### config.mk
export PLATFORM = ihp-sg13g2
export DESIGN_NAME = pulse_train_monitor
export DESIGN_NICKNAME = d
export VERILOG_FILES = /design/src/rtl/pulse_train_monitor.sv
export SDC_FILE = /design/constraint.sdc
export NUM_CORES = 1
export LEC_CHECK = 0
export ABC_AREA = 1
export BUFFER_PORTS_ARGS = -buffer_cell sg13g2_buf_2
export CAP_MARGIN = 20
export CORE_UTILIZATION = 59
export CTS_CLUSTER_SIZE = 6
export DETAILED_ROUTE_END_ITERATION = 12
export GPL_TIMING_DRIVEN = 0
export HOLD_SLACK_MARGIN = 0.06
export MAX_ROUTING_LAYER = Metal4
export PLACE_DENSITY_LB_ADDON = 0.3
export SLEW_MARGIN = 20
export SYNTH_ARGS = -nofsm -noshare
export SYNTH_HDL_FRONTEND = slang
export SYNTH_SLANG_ARGS = --single-unit
### constraint.sdc
create_clock -name clk -period 2.2 [get_ports clk]
set_input_delay 0.44 -clock clk [delete_from_list [all_inputs] [get_ports clk]]
set_output_delay 0.44 -clock clk [all_outputs]
set_load 0.02 [all_outputs]
### src/rtl/pulse_train_monitor.sv
// pulse_train_monitor
// Checks a pulse train against compile-time expected high width and period.
// Every complete cycle (rise to rise) is measured. Mismatches, stuck lines and
// lock status are reported.
//
// state  | meaning
// -------+-------------------------------------------------------------
// S_IDLE | no measurement running; waiting for a real 0->1 transition
// S_HIGH | line high inside a measured cycle; counting high width
// S_LOW  | line low after the high phase; next rise completes the period

module pulse_train_monitor #(
  parameter int EXP_DURATION = 2,
  parameter int EXP_PERIOD   = 3,
  parameter int LOCK_COUNT   = 4,
  parameter int CNT_WIDTH    = 16
) (
  input  logic                 clk,
  input  logic                 rst,
  input  logic                 i_pulse,
  input  logic                 i_clr_err,
  output logic [CNT_WIDTH-1:0] o_high_width,
  output logic [CNT_WIDTH-1:0] o_period,
  output logic                 o_meas_valid,
  output logic                 o_mismatch,
  output logic                 o_timeout,
  output logic                 o_err_sticky,
  output logic                 o_locked,
  output logic [CNT_WIDTH-1:0] o_good_count
);

  // Elaboration-time parameter legality checks
  if (EXP_DURATION < 1 || EXP_DURATION >= EXP_PERIOD) begin : g_bad_duration
    $error("pulse_train_monitor: need 1 <= EXP_DURATION < EXP_PERIOD");
  end
  if (LOCK_COUNT < 1) begin : g_bad_lock
    $error("pulse_train_monitor: LOCK_COUNT must be >= 1");
  end
  if (longint'(2 * EXP_PERIOD) >= (longint'(1) << CNT_WIDTH)) begin : g_bad_width
    $error("pulse_train_monitor: 2*EXP_PERIOD must fit below 2**CNT_WIDTH");
  end
  if (longint'(LOCK_COUNT) >= (longint'(1) << CNT_WIDTH)) begin : g_bad_lock_width
    $error("pulse_train_monitor: LOCK_COUNT must fit in CNT_WIDTH");
  end

  localparam logic [CNT_WIDTH-1:0] EXP_DUR_C = CNT_WIDTH'(EXP_DURATION);
  localparam logic [CNT_WIDTH-1:0] EXP_PER_C = CNT_WIDTH'(EXP_PERIOD);
  localparam logic [CNT_WIDTH-1:0] TO_LIMIT  = CNT_WIDTH'(2 * EXP_PERIOD);
  localparam logic [CNT_WIDTH-1:0] LOCK_C    = CNT_WIDTH'(LOCK_COUNT);
  localparam logic [CNT_WIDTH-1:0] ONE_C     = CNT_WIDTH'(1);
  localparam logic [CNT_WIDTH-1:0] ALL_ONES  = {CNT_WIDTH{1'b1}};

  typedef enum logic [1:0] {
    S_IDLE = 2'd0,
    S_HIGH = 2'd1,
    S_LOW  = 2'd2
  } state_t;

  state_t               state_q;
  state_t               state_d;

  logic                 pulse_d;
  logic                 rise;
  logic                 fall;

  logic [CNT_WIDTH-1:0] hi_cnt;
  logic [CNT_WIDTH-1:0] per_cnt;
  logic [CNT_WIDTH-1:0] hi_cap;
  logic [CNT_WIDTH-1:0] good_run;
  logic [CNT_WIDTH-1:0] good_run_d;

  // Events decoded alongside the next-state logic
  logic                 start_evt;
  logic                 meas_evt;
  logic                 tmo_evt;
  logic                 cap_evt;

  logic                 mismatch_now;
  logic                 good_now;
  logic                 err_d;

  function automatic logic [CNT_WIDTH-1:0] sat_inc(input logic [CNT_WIDTH-1:0] v);
    return (v == ALL_ONES) ? v : v + ONE_C;
  endfunction

  assign rise = i_pulse & ~pulse_d;
  assign fall = ~i_pulse & pulse_d;

  // Registered copy of the line; reset high so a line already high is no edge
  always_ff @(posedge clk) begin
    if (rst) begin
      pulse_d <= 1'b1;
    end else begin
      pulse_d <= i_pulse;
    end
  end

  // State register
  always_ff @(posedge clk) begin
    if (rst) begin
      state_q <= S_IDLE;
    end else begin
      state_q <= state_d;
    end
  end

  // Next-state logic. A completing rise in S_LOW beats the timeout, while in
  // S_IDLE the timeout wins and a rise on that edge is dropped.
  always_comb begin
    state_d   = state_q;
    start_evt = 1'b0;
    meas_evt  = 1'b0;
    tmo_evt   = 1'b0;
    cap_evt   = 1'b0;
    case (state_q)
      S_IDLE: begin
        if (per_cnt == TO_LIMIT) begin
          tmo_evt = 1'b1;
        end else if (rise) begin
          start_evt = 1'b1;
          state_d   = S_HIGH;
        end
      end
      S_HIGH: begin
        if (per_cnt == TO_LIMIT) begin
          tmo_evt = 1'b1;
        end else if (fall) begin
          cap_evt = 1'b1;
          state_d = S_LOW;
        end
      end
      S_LOW: begin
        if (rise) begin
          meas_evt  = 1'b1;
          start_evt = 1'b1;
          state_d   = S_HIGH;
        end else if (per_cnt == TO_LIMIT) begin
          tmo_evt = 1'b1;
        end
      end
      default: begin
        state_d = S_IDLE;
      end
    endcase
    if (tmo_evt) begin
      state_d = S_IDLE;
    end
  end

  // Output decode: classify the completed period and derive lock/error updates
  always_comb begin
    mismatch_now = meas_evt && ((per_cnt != EXP_PER_C) || (hi_cap != EXP_DUR_C));
    good_now     = meas_evt && !mismatch_now;

    good_run_d = good_run;
    if (mismatch_now || tmo_evt) begin
      good_run_d = '0;
    end else if (good_now && (good_run != LOCK_C)) begin
      good_run_d = good_run + ONE_C;
    end

    err_d = o_err_sticky;
    if (i_clr_err) begin
      err_d = 1'b0;
    end
    if (mismatch_now || tmo_evt) begin
      err_d = 1'b1;
    end
  end

  // Width and period counters; per_cnt in S_IDLE only runs while the line is low
  always_ff @(posedge clk) begin
    if (rst) begin
      hi_cnt  <= '0;
      per_cnt <= '0;
      hi_cap  <= '0;
    end else if (tmo_evt) begin
      hi_cnt  <= '0;
      per_cnt <= '0;
    end else if (start_evt) begin
      hi_cnt  <= ONE_C;
      per_cnt <= ONE_C;
    end else begin
      case (state_q)
        S_IDLE: begin
          if (!i_pulse) begin
            per_cnt <= sat_inc(per_cnt);
          end
        end
        S_HIGH: begin
          per_cnt <= sat_inc(per_cnt);
          if (i_pulse) begin
            hi_cnt <= sat_inc(hi_cnt);
          end
          if (cap_evt) begin
            hi_cap <= hi_cnt;
          end
        end
        S_LOW: begin
          per_cnt <= sat_inc(per_cnt);
        end
        default: begin
          per_cnt <= '0;
        end
      endcase
    end
  end

  // Registered outputs: strobes, measurements, lock and error status
  always_ff @(posedge clk) begin
    if (rst) begin
      o_high_width <= '0;
      o_period     <= '0;
      o_meas_valid <= 1'b0;
      o_mismatch   <= 1'b0;
      o_timeout    <= 1'b0;
      o_err_sticky <= 1'b0;
      o_locked     <= 1'b0;
      o_good_count <= '0;
      good_run     <= '0;
    end else begin
      o_meas_valid <= meas_evt;
      o_mismatch   <= mismatch_now;
      o_timeout    <= tmo_evt;
      if (meas_evt) begin
        o_period     <= per_cnt;
        o_high_width <= hi_cap;
      end
      good_run     <= good_run_d;
      o_locked     <= (good_run_d == LOCK_C);
      if (good_now) begin
        o_good_count <= sat_inc(o_good_count);
      end
      o_err_sticky <= err_d;
    end
  end

endmodule

==> results.json, run 1 <==
{
  "grt_pass1_wl_mm": 32.5,
  "path_buf_inv": 5,
  "n_fill_cell": 654,
  "root_buffer": "buf_4",
  "stdcell_count": 996,
  "viasPerCell": 5.63,
  "fin_crit_ns": 2.23,
  "power.internal_w": 0.00412,
  "gp_congestion": 0.542,
  "fp.dieH_um": 168,
  "fp.dieArea_um2": 28300,
  "row_count": 34,
  "status": "finished, violations left",
  "hp-class": "input pin to flop",
  "grt_antenna_before_repair": 0,
  "syn-cell-area_um2": 10500,
  "clkPwrFrac_pct": 35.4,
  "drt_wl_total_mm": 21.9,
  "yosysSeqAreaShare_pct": 56.1,
  "gr-total-overflow": 0,
  "worstPathMaxFanout": 8,
  "p_leak_nw": 313,
  "path_delay_family": "simple AND/OR/NAND/NOR gates",
  "setup_slack_ns": -0.0310,
  "maxSlewHeadroom_pct": 87.8,
  "taps": 0,
  "io_pins": 57,
  "dr.pass1.iters": 4,
  "syn_inst": 680,
  "path_class": "flop to flop",
  "worst_pin_slew_ns": 0.307,
  "yosysUniqueCellTypes": 30,
  "initial_utilization_pct": 61.4,
  "coreArea_um2": 17100,
  "wl_per_cell_um": 21.9,
  "worst_ep_arrival_time_ns": 2.53,
  "drt_first_iter_violations": 400,
  "io_buffers": 55,
  "nets": 994,
  "cts_sinks": 120,
  "critPathMaxStageDelay_ns": 0.20,
  "period_share_pct": 101,
  "dp_hpwl_mm": 15.3,
  "hold_violations": 0,
  "htreeDepth": 5,
  "skew_ns": 0.0138,
  "ctsHoldBuffers": 0,
  "power_frac_comb_pct": 3.6,
  "syn_to_final_growth_pct": 29.2,
  "yosysWarnings": 1,
  "grt_pass1_vias": 5254,
  "multiInputGateArea_um2": 3990,
  "dp_cells": 877,
  "ys_seq_elements": 120,
  "swShare_pct": 16.0,
  "max_cap_violations": 0,
  "p_seq_share_pct": 61.1,
  "drive_above_1_share_pct": 19.9,
  "track_usage_pct": 13.6,
  "clk_latency_ns": 0.43,
  "drc": 0,
  "antenna_cells": 0,
  "final_common_cell": "tiehi",
  "ir_drop_v": 0.00464,
  "finalSetupViolations": 2,
  "cts_buffers": 49,
  "violations": "max-fanout violations, negative setup slack",
  "dr_total_vias": 5605,
  "p_per_area_nw_per_um2": 362,
  "cp_cell_sequence": "nand2_2, nor2_2, inv_2, nor2_2, inv_2, nor2_2, nand2_2, nor2_2, nand2_2, nor2_2, nand2_2, nor2_2, nand2_2, nor2_2, nand2_2, nor2b_2, nand3_1, nand2_2, inv_4, buf_4, buf_4, a21oi_1, a21oi_2",
  "endpoint_kind": "flop",
  "start_kind": "flop",
  "synth.avg_cell_area_um2": 15.4,
  "report.final.slew_viol_count": 0,
  "antenna_left": 0,
  "drv_fanout": 1,
  "cts_tree": "built",
  "regArea_um2": 5910,
  "power.total_w": 0.00491,
  "die_w_um": 168,
  "timing.fmax_mhz": 448,
  "place_ws_ns": -0.405,
  "rsz0062_at_grt": "true",
  "grt_max_degree": 17,
  "cts_buffer_depth": 3,
  "p_sw_w": 0.000787,
  "mostFrequentLayoutCells": "120 x tiehi, 104 x dfrbpq_1, 100 x buf_1",
  "crit_required_ns": 2.50,
  "cp_slowest_cell": "dfrbpq_2",
  "path_clk_slew_ns": 0.04
}
-- kinds of logic after synthesis --
| family | count (synthesis) | share of synthesized area, % |
|---|---|---|
| flip-flops | 120 | 56.1 |
| AO/OA/AOI/OAI | 149 | 13.0 |
| XOR/XNOR | 4 | 0.554 |
| other | 1 | 0.0692 |
| AND/OR/NAND/NOR | 289 | 23.5 |
| buffers and inverters | 117 | 6.87 |
-- sequential cells by signal (all words and copies together), names as in the netlist --
| register | count |
|---|---|
| good_run | 16 |
| o_mismatch | 1 |
| per_cnt | 16 |
| o_locked | 1 |
| state_q | 2 |
| pulse_d | 1 |
| o_high_width | 16 |
| hi_cap | 16 |
| o_good_count | 16 |
| o_period | 16 |
| o_meas_valid | 1 |
| o_err_sticky | 1 |
| hi_cnt | 16 |
| o_timeout | 1 |
-- metrics by stage --
stage	utilization, %	hold slack [ns]	TNS, ns	instance area, µm²
after detailed placement	70.3	0.279	-4.51	12000
after CTS	76.1	0.220	-0.00782	13000
after global placement	69.3	0.275	-0.556	11800
after floorplan	-	0.273	0	11300
final	79.3	0.231	-0.0322	13500
after global routing	79.3	0.214	-1.61	13500
-- power by group through the flow --
stage | combinational [W] | clock, W | sequential (W)
final | 0.000176 | 0.00174 | 0.00300
after global routing | 0.000196 | 0.00186 | 0.00299
after CTS | 0.000143 | 0.00174 | 0.00299
after detailed placement | 0.000140 | 0 | 0.00302
after global placement | 0.000129 | 0 | 0.00302
after floorplan | 0.000100 | 0 | 0.00302
-- path summary, 6_finish.rpt --
kind | startpoint | end | slack (ns) | cells past startpoint
worst max register to register | per_cnt[1] | per_cnt[11] | -0.03 | 23
worst min-delay path | i_pulse | pulse_d | 0.23 | 3
worst min register to register | o_high_width[6] | o_high_width[6] | 0.29 | 2
worst max-delay path | per_cnt[1] | per_cnt[11] | -0.03 | 23
-- metal layers --
metal	wire, µm	vias up	track usage [%]
Metal4	1680	0	0.0321
Metal3	8030	276	13.0
Metal1	-	2823	-
Metal5	0	-	-
Metal2	12200	2506	28.1
-- worst register-to-register path, stage delays in order (launching register included) --
cell	delay (ns)
dfrbpq_2	0.20
nand2_2	0.07
nor2_2	0.07
inv_2	0.05
nor2_2	0.06
inv_2	0.05
nor2_2	0.09
nand2_2	0.08
nor2_2	0.08
nand2_2	0.07
nor2_2	0.08
nand2_2	0.09
nor2_2	0.09
nand2_2	0.10
nor2_2	0.11
nand2_2	0.10
nor2b_2	0.09
nand3_1	0.12
nand2_2	0.10
inv_4	0.06
buf_4	0.08
buf_4	0.10
a21oi_1	0.12
a21oi_2	0.05
-- synth_stat cells (all sizes together) --
cell	instances	share of area, %
dfrbpq	120	56
nor2	119	8.7
inv	91	4.8
a21oi	83	7.2
o21ai	63	5.5
nand2	60	4.5
nor3	39	3.7
buf	26	2.0
nand3	26	2.2
nor2b	18	1.6
nand2b	11	0.95
nand4	8	0.83
and3	3	0.36
xnor2	3	0.42
a22oi	2	0.21
and2	2	0.17
nand3b	2	0.24
a221oi	1	0.14
nor4	1	0.10
tiehi	1	0.069
xor2	1	0.14
-- repair_timing --
item	CTS	global route
setup endpoints to repair	28	42
gates resized for setup	10	49
setup buffers	8	54
pin swaps	7	30
-- final cells by class --
| type | count | share of cell area [%] |
|---|---|---|
| plain buffers | 26 | 1.58 |
| clock buffers | 49 | 6.32 |
| clock inverters | 8 | 0.321 |
| inverters | 91 | 3.79 |
| multi-input cells | 442 | 29.4 |
| flip-flops and latches | 120 | 43.6 |
| tie cells | 120 | 6.43 |
| repair buffers | 140 | 8.53 |
Note: power is estimated with default switching activity, not from simulation.
==> inputs of run 2 (changes only) <==
==> constraint.sdc (replaced) <==
create_clock -name clk -period 2.3 [get_ports clk]
set_input_delay 0.46 -clock clk [delete_from_list [all_inputs] [get_ports clk]]
set_output_delay 0.46 -clock clk [all_outputs]
set_load 0.02 [all_outputs]
==> run 2 against run 1 <==
The flow finishes with violations (max-fanout violations). Cell count down 2.3%. Register-to-register slack better by 0.11 ns. Sequential power decreased by 4%. Combinational power is 9% lower. Global-route usage down 0.073 points. Count of clock-buffer cells in the layout did not move. Sequential cell count did not move. Worst setup slack improved by 0.11 ns. Total power decreased by 4.6%. Die area unchanged. Clock skew down 0.0013 ns. Clock power decreased by 5%.
==> results.json, run 2 (same netlist as run 1, synthesis figures left out) <==
{
  "antenna_left": 0,
  "htreeDepth": 5,
  "worst_ep_arrival_time_ns": 2.52,
  "dp_hpwl_mm": 15.3,
  "crit_top_cell": "nand2_2",
  "cts_sinks": 120,
  "grtUsagemetal3_pct": 12.9,
  "regArea_um2": 5900,
  "wl_per_cell_um": 21.5,
  "power.total_w": 0.00468,
  "maxSlewHeadroom_pct": 86.8,
  "dr_total_vias": 5393,
  "rr_endpoint": "per_cnt[11]",
  "drive_above_1_share_pct": 19.1,
  "endpoint_kind": "flop",
  "cp_slowest_cell": "dfrbpq_2",
  "drt_first_iter_violations": 409,
  "r2r-start": "per_cnt[1]",
  "gp_congestion": 0.542,
  "grt_max_degree": 17,
  "worst_pin_slew_ns": 0.332,
  "fp.dieArea_um2": 28300,
  "coreArea_um2": 17100,
  "period_share_pct": 96.5,
  "gr-total-overflow": 0,
  "drt_wl_total_mm": 20.9,
  "final_common_cell": "tiehi",
  "initial_utilization_pct": 61.4,
  "track_usage_pct": 13.6,
  "path_clk_slew_ns": 0.04,
  "status": "finished, violations left",
  "path_class": "flop to flop",
  "dr.pass1.iters": 4,
  "crit_required_ns": 2.60,
  "worstHoldStart": "i_pulse",
  "report.final.slew_viol_count": 0,
  "max_cap_violations": 0,
  "fp.dieH_um": 168,
  "violations": "max-fanout violations",
  "r2r_cells": 23,
  "row_count": 34,
  "io_pins": 57,
  "taps": 0,
  "p_leak_nw": 321,
  "multiInputGateArea_um2": 3960,
  "busiest_layer": "Metal2",
  "cts_buffers": 49,
  "timing.fmax_mhz": 450,
  "use_metal2_pct": 27.9,
  "start_kind": "flop",
  "ir_drop_v": 0.0112,
  "gr-usage-metal4_pct": 0.0321,
  "io_buffers": 55,
  "grt_pass1_wl_mm": 32.3,
  "cts_tree": "built",
  "drv_fanout": 1,
  "nets": 971,
  "hold_violations": 0,
  "viasPerCell": 5.54,
  "p_per_area_nw_per_um2": 351,
  "n_fill_cell": 684,
  "reg2reg_setup_slack_ns": 0.08,
  "worstPathMaxFanout": 8,
  "path_buf_inv": 5,
  "holdPathEnd": "pulse_d",
  "grt_antenna_before_repair": 0,
  "syn_to_final_growth_pct": 27.2,
  "skew_ns": 0.0126,
  "cp_cell_sequence": "nand2_2, nor2_1, inv_2, nor2_2, inv_2, nor2_2, nand2_2, nor2_2, nand2_2, nor2_2, nand2_2, nor2_2, nand2_2, nor2_2, nand2_2, nor2b_2, nand3_1, nand2_2, inv_4, buf_4, buf_4, a21oi_1, a21oi_2",
  "die_w_um": 168,
  "path_delay_family": "simple AND/OR/NAND/NOR gates",
  "finalSetupViolations": 0,
  "antenna_cells": 0,
  "critPathMaxStageDelay_ns": 0.21,
  "clk_latency_ns": 0.42,
  "hp-class": "input pin to flop",
  "cts_buffer_depth": 3,
  "mostFrequentLayoutCells": "120 x tiehi, 107 x dfrbpq_1, 94 x nor2_1",
  "holdPathStages": 3,
  "fin_crit_ns": 2.22,
  "drc": 0,
  "finalCoreUtilization_pct": 78.0,
  "grt_pass1_vias": 5224,
  "root_buffer": "buf_4"
}
## run 2: cell types whose count changed in the layout (fill, tap and decap cells not counted), sizes merged
| cell | delta |
|---|---|
| buf | -23 |
## run 2: report_power, final
part / switching (W) / internal [W] / total (W)
registers: 0.0000139 / 0.00285 / 0.00287
clock network: 0.000617 / 0.00104 / 0.00166
logic: 0.000115 / 0.0000457 / 0.000161
## run 2: layer usage
metal | up-vias | wire length (µm)
Metal1 | 2783 | -
Metal2 | 2403 | 12000
Metal3 | 207 | 7700
Metal4 | 0 | 1120
Metal5 | - | 0
## run 2: repair_timing
| item | CTS | global route |
|---|---|---|
| setup buffers | 3 | 36 |
| pin swaps | 2 | 21 |
| hold buffers | 0 | 0 |
| endpoints found under the setup margin | 17 | 31 |
| resized for setup | 6 | 40 |
## run 2: worst max path at each step
stage               startpoint               to  slack [ns]  cells after the start
4_1_cts        o_good_count[0]  o_good_count[8]        0.02                     20
5_1_grt             per_cnt[1]      per_cnt[11]       -0.05                     23
3_5_place_dp           i_pulse         o_locked       -0.33                     15
6_report            per_cnt[1]      per_cnt[11]        0.08                     23
2_1_floorplan          i_pulse         o_locked        0.20                     14
3_3_place_gp           i_pulse         o_locked       -0.12                     15
## run 2: per-stage QoR
| stage | cell area [µm²] | setup slack [ns] | cells | TNS (ns) | hold slack (ns) |
|---|---|---|---|---|---|
| 2_1_floorplan | 11300 | 0.198 | 799 | 0 | 0.273 |
| 3_3_place_gp | 11800 | -0.121 | 854 | -0.242 | 0.275 |
| 3_5_place_dp | 12000 | -0.325 | 877 | -2.25 | 0.279 |
| 4_1_cts | 13000 | 0.0213 | 937 | 0 | 0.240 |
| 5_1_grt | 13300 | -0.0494 | 973 | -0.416 | 0.234 |
| 6_report | 13300 | 0.0800 | 973 | 0 | 0.255 |
## run 2: final cells by class
class,count,area share (%)
Multi-Input combinational cell,442,29.7
Inverter,91,3.85
Buffer,26,1.61
Clock buffer,49,6.42
Sequential cell,120,44.3
Clock inverter,8,0.327
Timing Repair Buffer,117,7.28
Tie cell,120,6.53
## run 2: tightest hold or removal path, cell delays in order
cell     delay (ns)
buf_2          0.06
inv_2          0.05
nand2_1        0.04
==> inputs of run 3 (changes only) <==
--- a/config.mk
+++ b/config.mk
@@ -15,6 +15,7 @@
 export HOLD_SLACK_MARGIN = 0.06
 export MAX_ROUTING_LAYER = Metal4
 export PLACE_DENSITY_LB_ADDON = 0.3
+export RECOVER_POWER = 100
 export SLEW_MARGIN = 20
 export SYNTH_ARGS = -nofsm -noshare
 export SYNTH_HDL_FRONTEND = slang
==> run 3 against run 2 <==
Total power decreased by 0.14%. Count of clock-buffer cells in the layout stayed put. The flow still finishes with violations (max-fanout violations). Worst setup slack got worse by 0.0012 ns. Critical path depth stayed put. Via count is 0.30% lower. Die area unchanged. Utilization down 0.59 points. Critical path type unchanged. Largest cell class unchanged. Cell area down 0.76%. Hold slack improved by 0.0023 ns. Highest routed layer unchanged.
==> results.json, run 3 (same netlist as run 1, synthesis figures left out) <==
{
  "clk_latency_ns": 0.42,
  "drv_fanout": 1,
  "antenna_left": 0,
  "ctsHoldBuffers": 0,
  "cts_buffers": 49,
  "period_share_pct": 96.6,
  "reg2reg_setup_slack_ns": 0.08,
  "place_ws_ns": -0.325,
  "row_count": 34,
  "max_cap_violations": 0,
  "status": "finished, violations left",
  "hold_violations": 0,
  "drt_first_iter_violations": 430,
  "antenna_cells": 0,
  "fp.dieArea_um2": 28300,
  "cp_slowest_cell": "dfrbpq_2",
  "worstPathMaxFanout": 8,
  "place_area_um2": 12000,
  "start_kind": "flop",
  "p_sw_w": 0.000740,
  "mostFrequentLayoutCells": "133 x buf_1, 120 x tiehi, 107 x dfrbpq_1",
  "maxSlewHeadroom_pct": 86.8,
  "syn_to_final_growth_pct": 26.2,
  "die_w_um": 168,
  "setup_slack_ns": 0.0788,
  "coreArea_um2": 17100,
  "drt_wl_total_mm": 20.8,
  "cp_cell_sequence": "nand2_2, nor2_1, inv_2, nor2_2, inv_2, nor2_2, nand2_2, nor2_2, nand2_2, nor2_2, nand2_2, nor2_2, nand2_2, nor2_2, nand2_2, nor2b_2, nand3_1, nand2_2, inv_4, buf_4, buf_4, a21oi_1, a21oi_2",
  "endpoint_kind": "flop",
  "grt_pass1_vias": 5224,
  "wl_per_cell_um": 21.4,
  "final_cell_area_um2": 13200,
  "dr.pass1.iters": 4,
  "power.internal_w": 0.00394,
  "report.final.slew_viol_count": 0,
  "dr_total_vias": 5377,
  "clkPwrFrac_pct": 35.3,
  "dp_hpwl_mm": 15.3,
  "path_buf_inv": 5,
  "path_delay_family": "simple AND/OR/NAND/NOR gates",
  "cts_tree": "built",
  "path_class": "flop to flop",
  "regArea_um2": 5900,
  "worst_ep_arrival_time_ns": 2.52,
  "final_common_cell": "buf_1",
  "path_clk_slew_ns": 0.04,
  "multiInputGateArea_um2": 3960,
  "nets": 971,
  "power_frac_comb_pct": 3.4,
  "crit_required_ns": 2.60,
  "grt_pass1_wl_mm": 32.3,
  "drive_above_1_share_pct": 13.5,
  "swShare_pct": 15.8,
  "root_buffer": "buf_4",
  "fp.dieH_um": 168,
  "taps": 0,
  "io_buffers": 55,
  "grt_antenna_before_repair": 0,
  "timing.fmax_mhz": 450,
  "track_usage_pct": 13.6,
  "cts_buffer_depth": 3,
  "p_leak_nw": 319,
  "fin_crit_ns": 2.22,
  "viasPerCell": 5.53,
  "worst_pin_slew_ns": 0.330,
  "finalSetupViolations": 0,
  "htreeDepth": 5,
  "p_per_area_nw_per_um2": 354,
  "hp-class": "input pin to flop",
  "gp_congestion": 0.542,
  "ir_drop_v": 0.0112,
  "gr-total-overflow": 0,
  "cts_sinks": 120,
  "violations": "max-fanout violations",
  "critPathMaxStageDelay_ns": 0.21,
  "p_seq_share_pct": 61.3,
  "n_fill_cell": 718,
  "initial_utilization_pct": 61.4,
  "hold_ws_ns": 0.257,
  "crit_top_cell": "nand2_2",
  "skew_ns": 0.0105,
  "drc": 0,
  "grt_max_degree": 17,
  "io_pins": 57
}
-- run 3: final timing paths --
check	startpoint	end	cells past startpoint
hold reg to reg	o_high_width[6]	o_high_width[6]	2
hold / removal	i_pulse	pulse_d	3
setup reg to reg	per_cnt[1]	per_cnt[11]	23
setup / recovery	per_cnt[1]	per_cnt[11]	23
-- run 3: timing repair --
action / CTS / global route
setup buffers: 3 / 36
endpoints found under the setup margin: 17 / 31
pin swaps: 2 / 21
gates resized for setup: 6 / 40
-- run 3: stage by stage --
stage          std cells  util (%)  power [W]  TNS [ns]
2_1_floorplan        799         -    0.00298         0
3_3_place_gp         854      69.3    0.00301    -0.242
3_5_place_dp         877      70.3    0.00303     -2.25
4_1_cts              937      75.8    0.00466         0
5_1_grt              973      77.4    0.00482    -0.458
6_report             973      77.4    0.00468         0
-- run 3: area by class of cell --
type                    instances  area share [%]
clock buffers                  49            6.47
clock inverters                 8           0.329
tie cells                     120            6.58
repair buffers                117            6.60
inverters                      91            3.88
flip-flops and latches        120            44.6
plain buffers                  26            1.62
multi-input cells             442            29.9
-- run 3: per-layer routing --
| metal | routed length, µm | track usage [%] | part of all wire [%] | up-vias |
|---|---|---|---|---|
| Metal5 | 0 | - | 0 | - |
| Metal4 | 1160 | 0.0321 | 5.6 | 0 |
| Metal3 | 7710 | 12.9 | 37 | 207 |
| Metal2 | 11900 | 27.9 | 57 | 2388 |
| Metal1 | - | - | - | 2782 |
-- run 3: power groups by stage --
stage               Clock [W]  Combinational [W]  Sequential [W]
detailed placement          0           0.000134         0.00289
global placement            0           0.000123         0.00289
floorplan                   0          0.0000958         0.00289
global route          0.00178           0.000179         0.00286
CTS                   0.00166           0.000137         0.00286
finish                0.00165           0.000160         0.00287
-- run 3: worst reg2reg max path: stages (launching register included) --
cell	delay, ns
dfrbpq_2	0.21
nand2_2	0.08
nor2_1	0.08
inv_2	0.06
nor2_2	0.06
inv_2	0.05
nor2_2	0.09
nand2_2	0.07
nor2_2	0.08
nand2_2	0.09
nor2_2	0.12
nand2_2	0.09
nor2_2	0.08
nand2_2	0.09
nor2_2	0.09
nand2_2	0.08
nor2b_2	0.08
nand3_1	0.12
nand2_2	0.09
inv_4	0.06
buf_4	0.08
buf_4	0.10
a21oi_1	0.11
a21oi_2	0.05
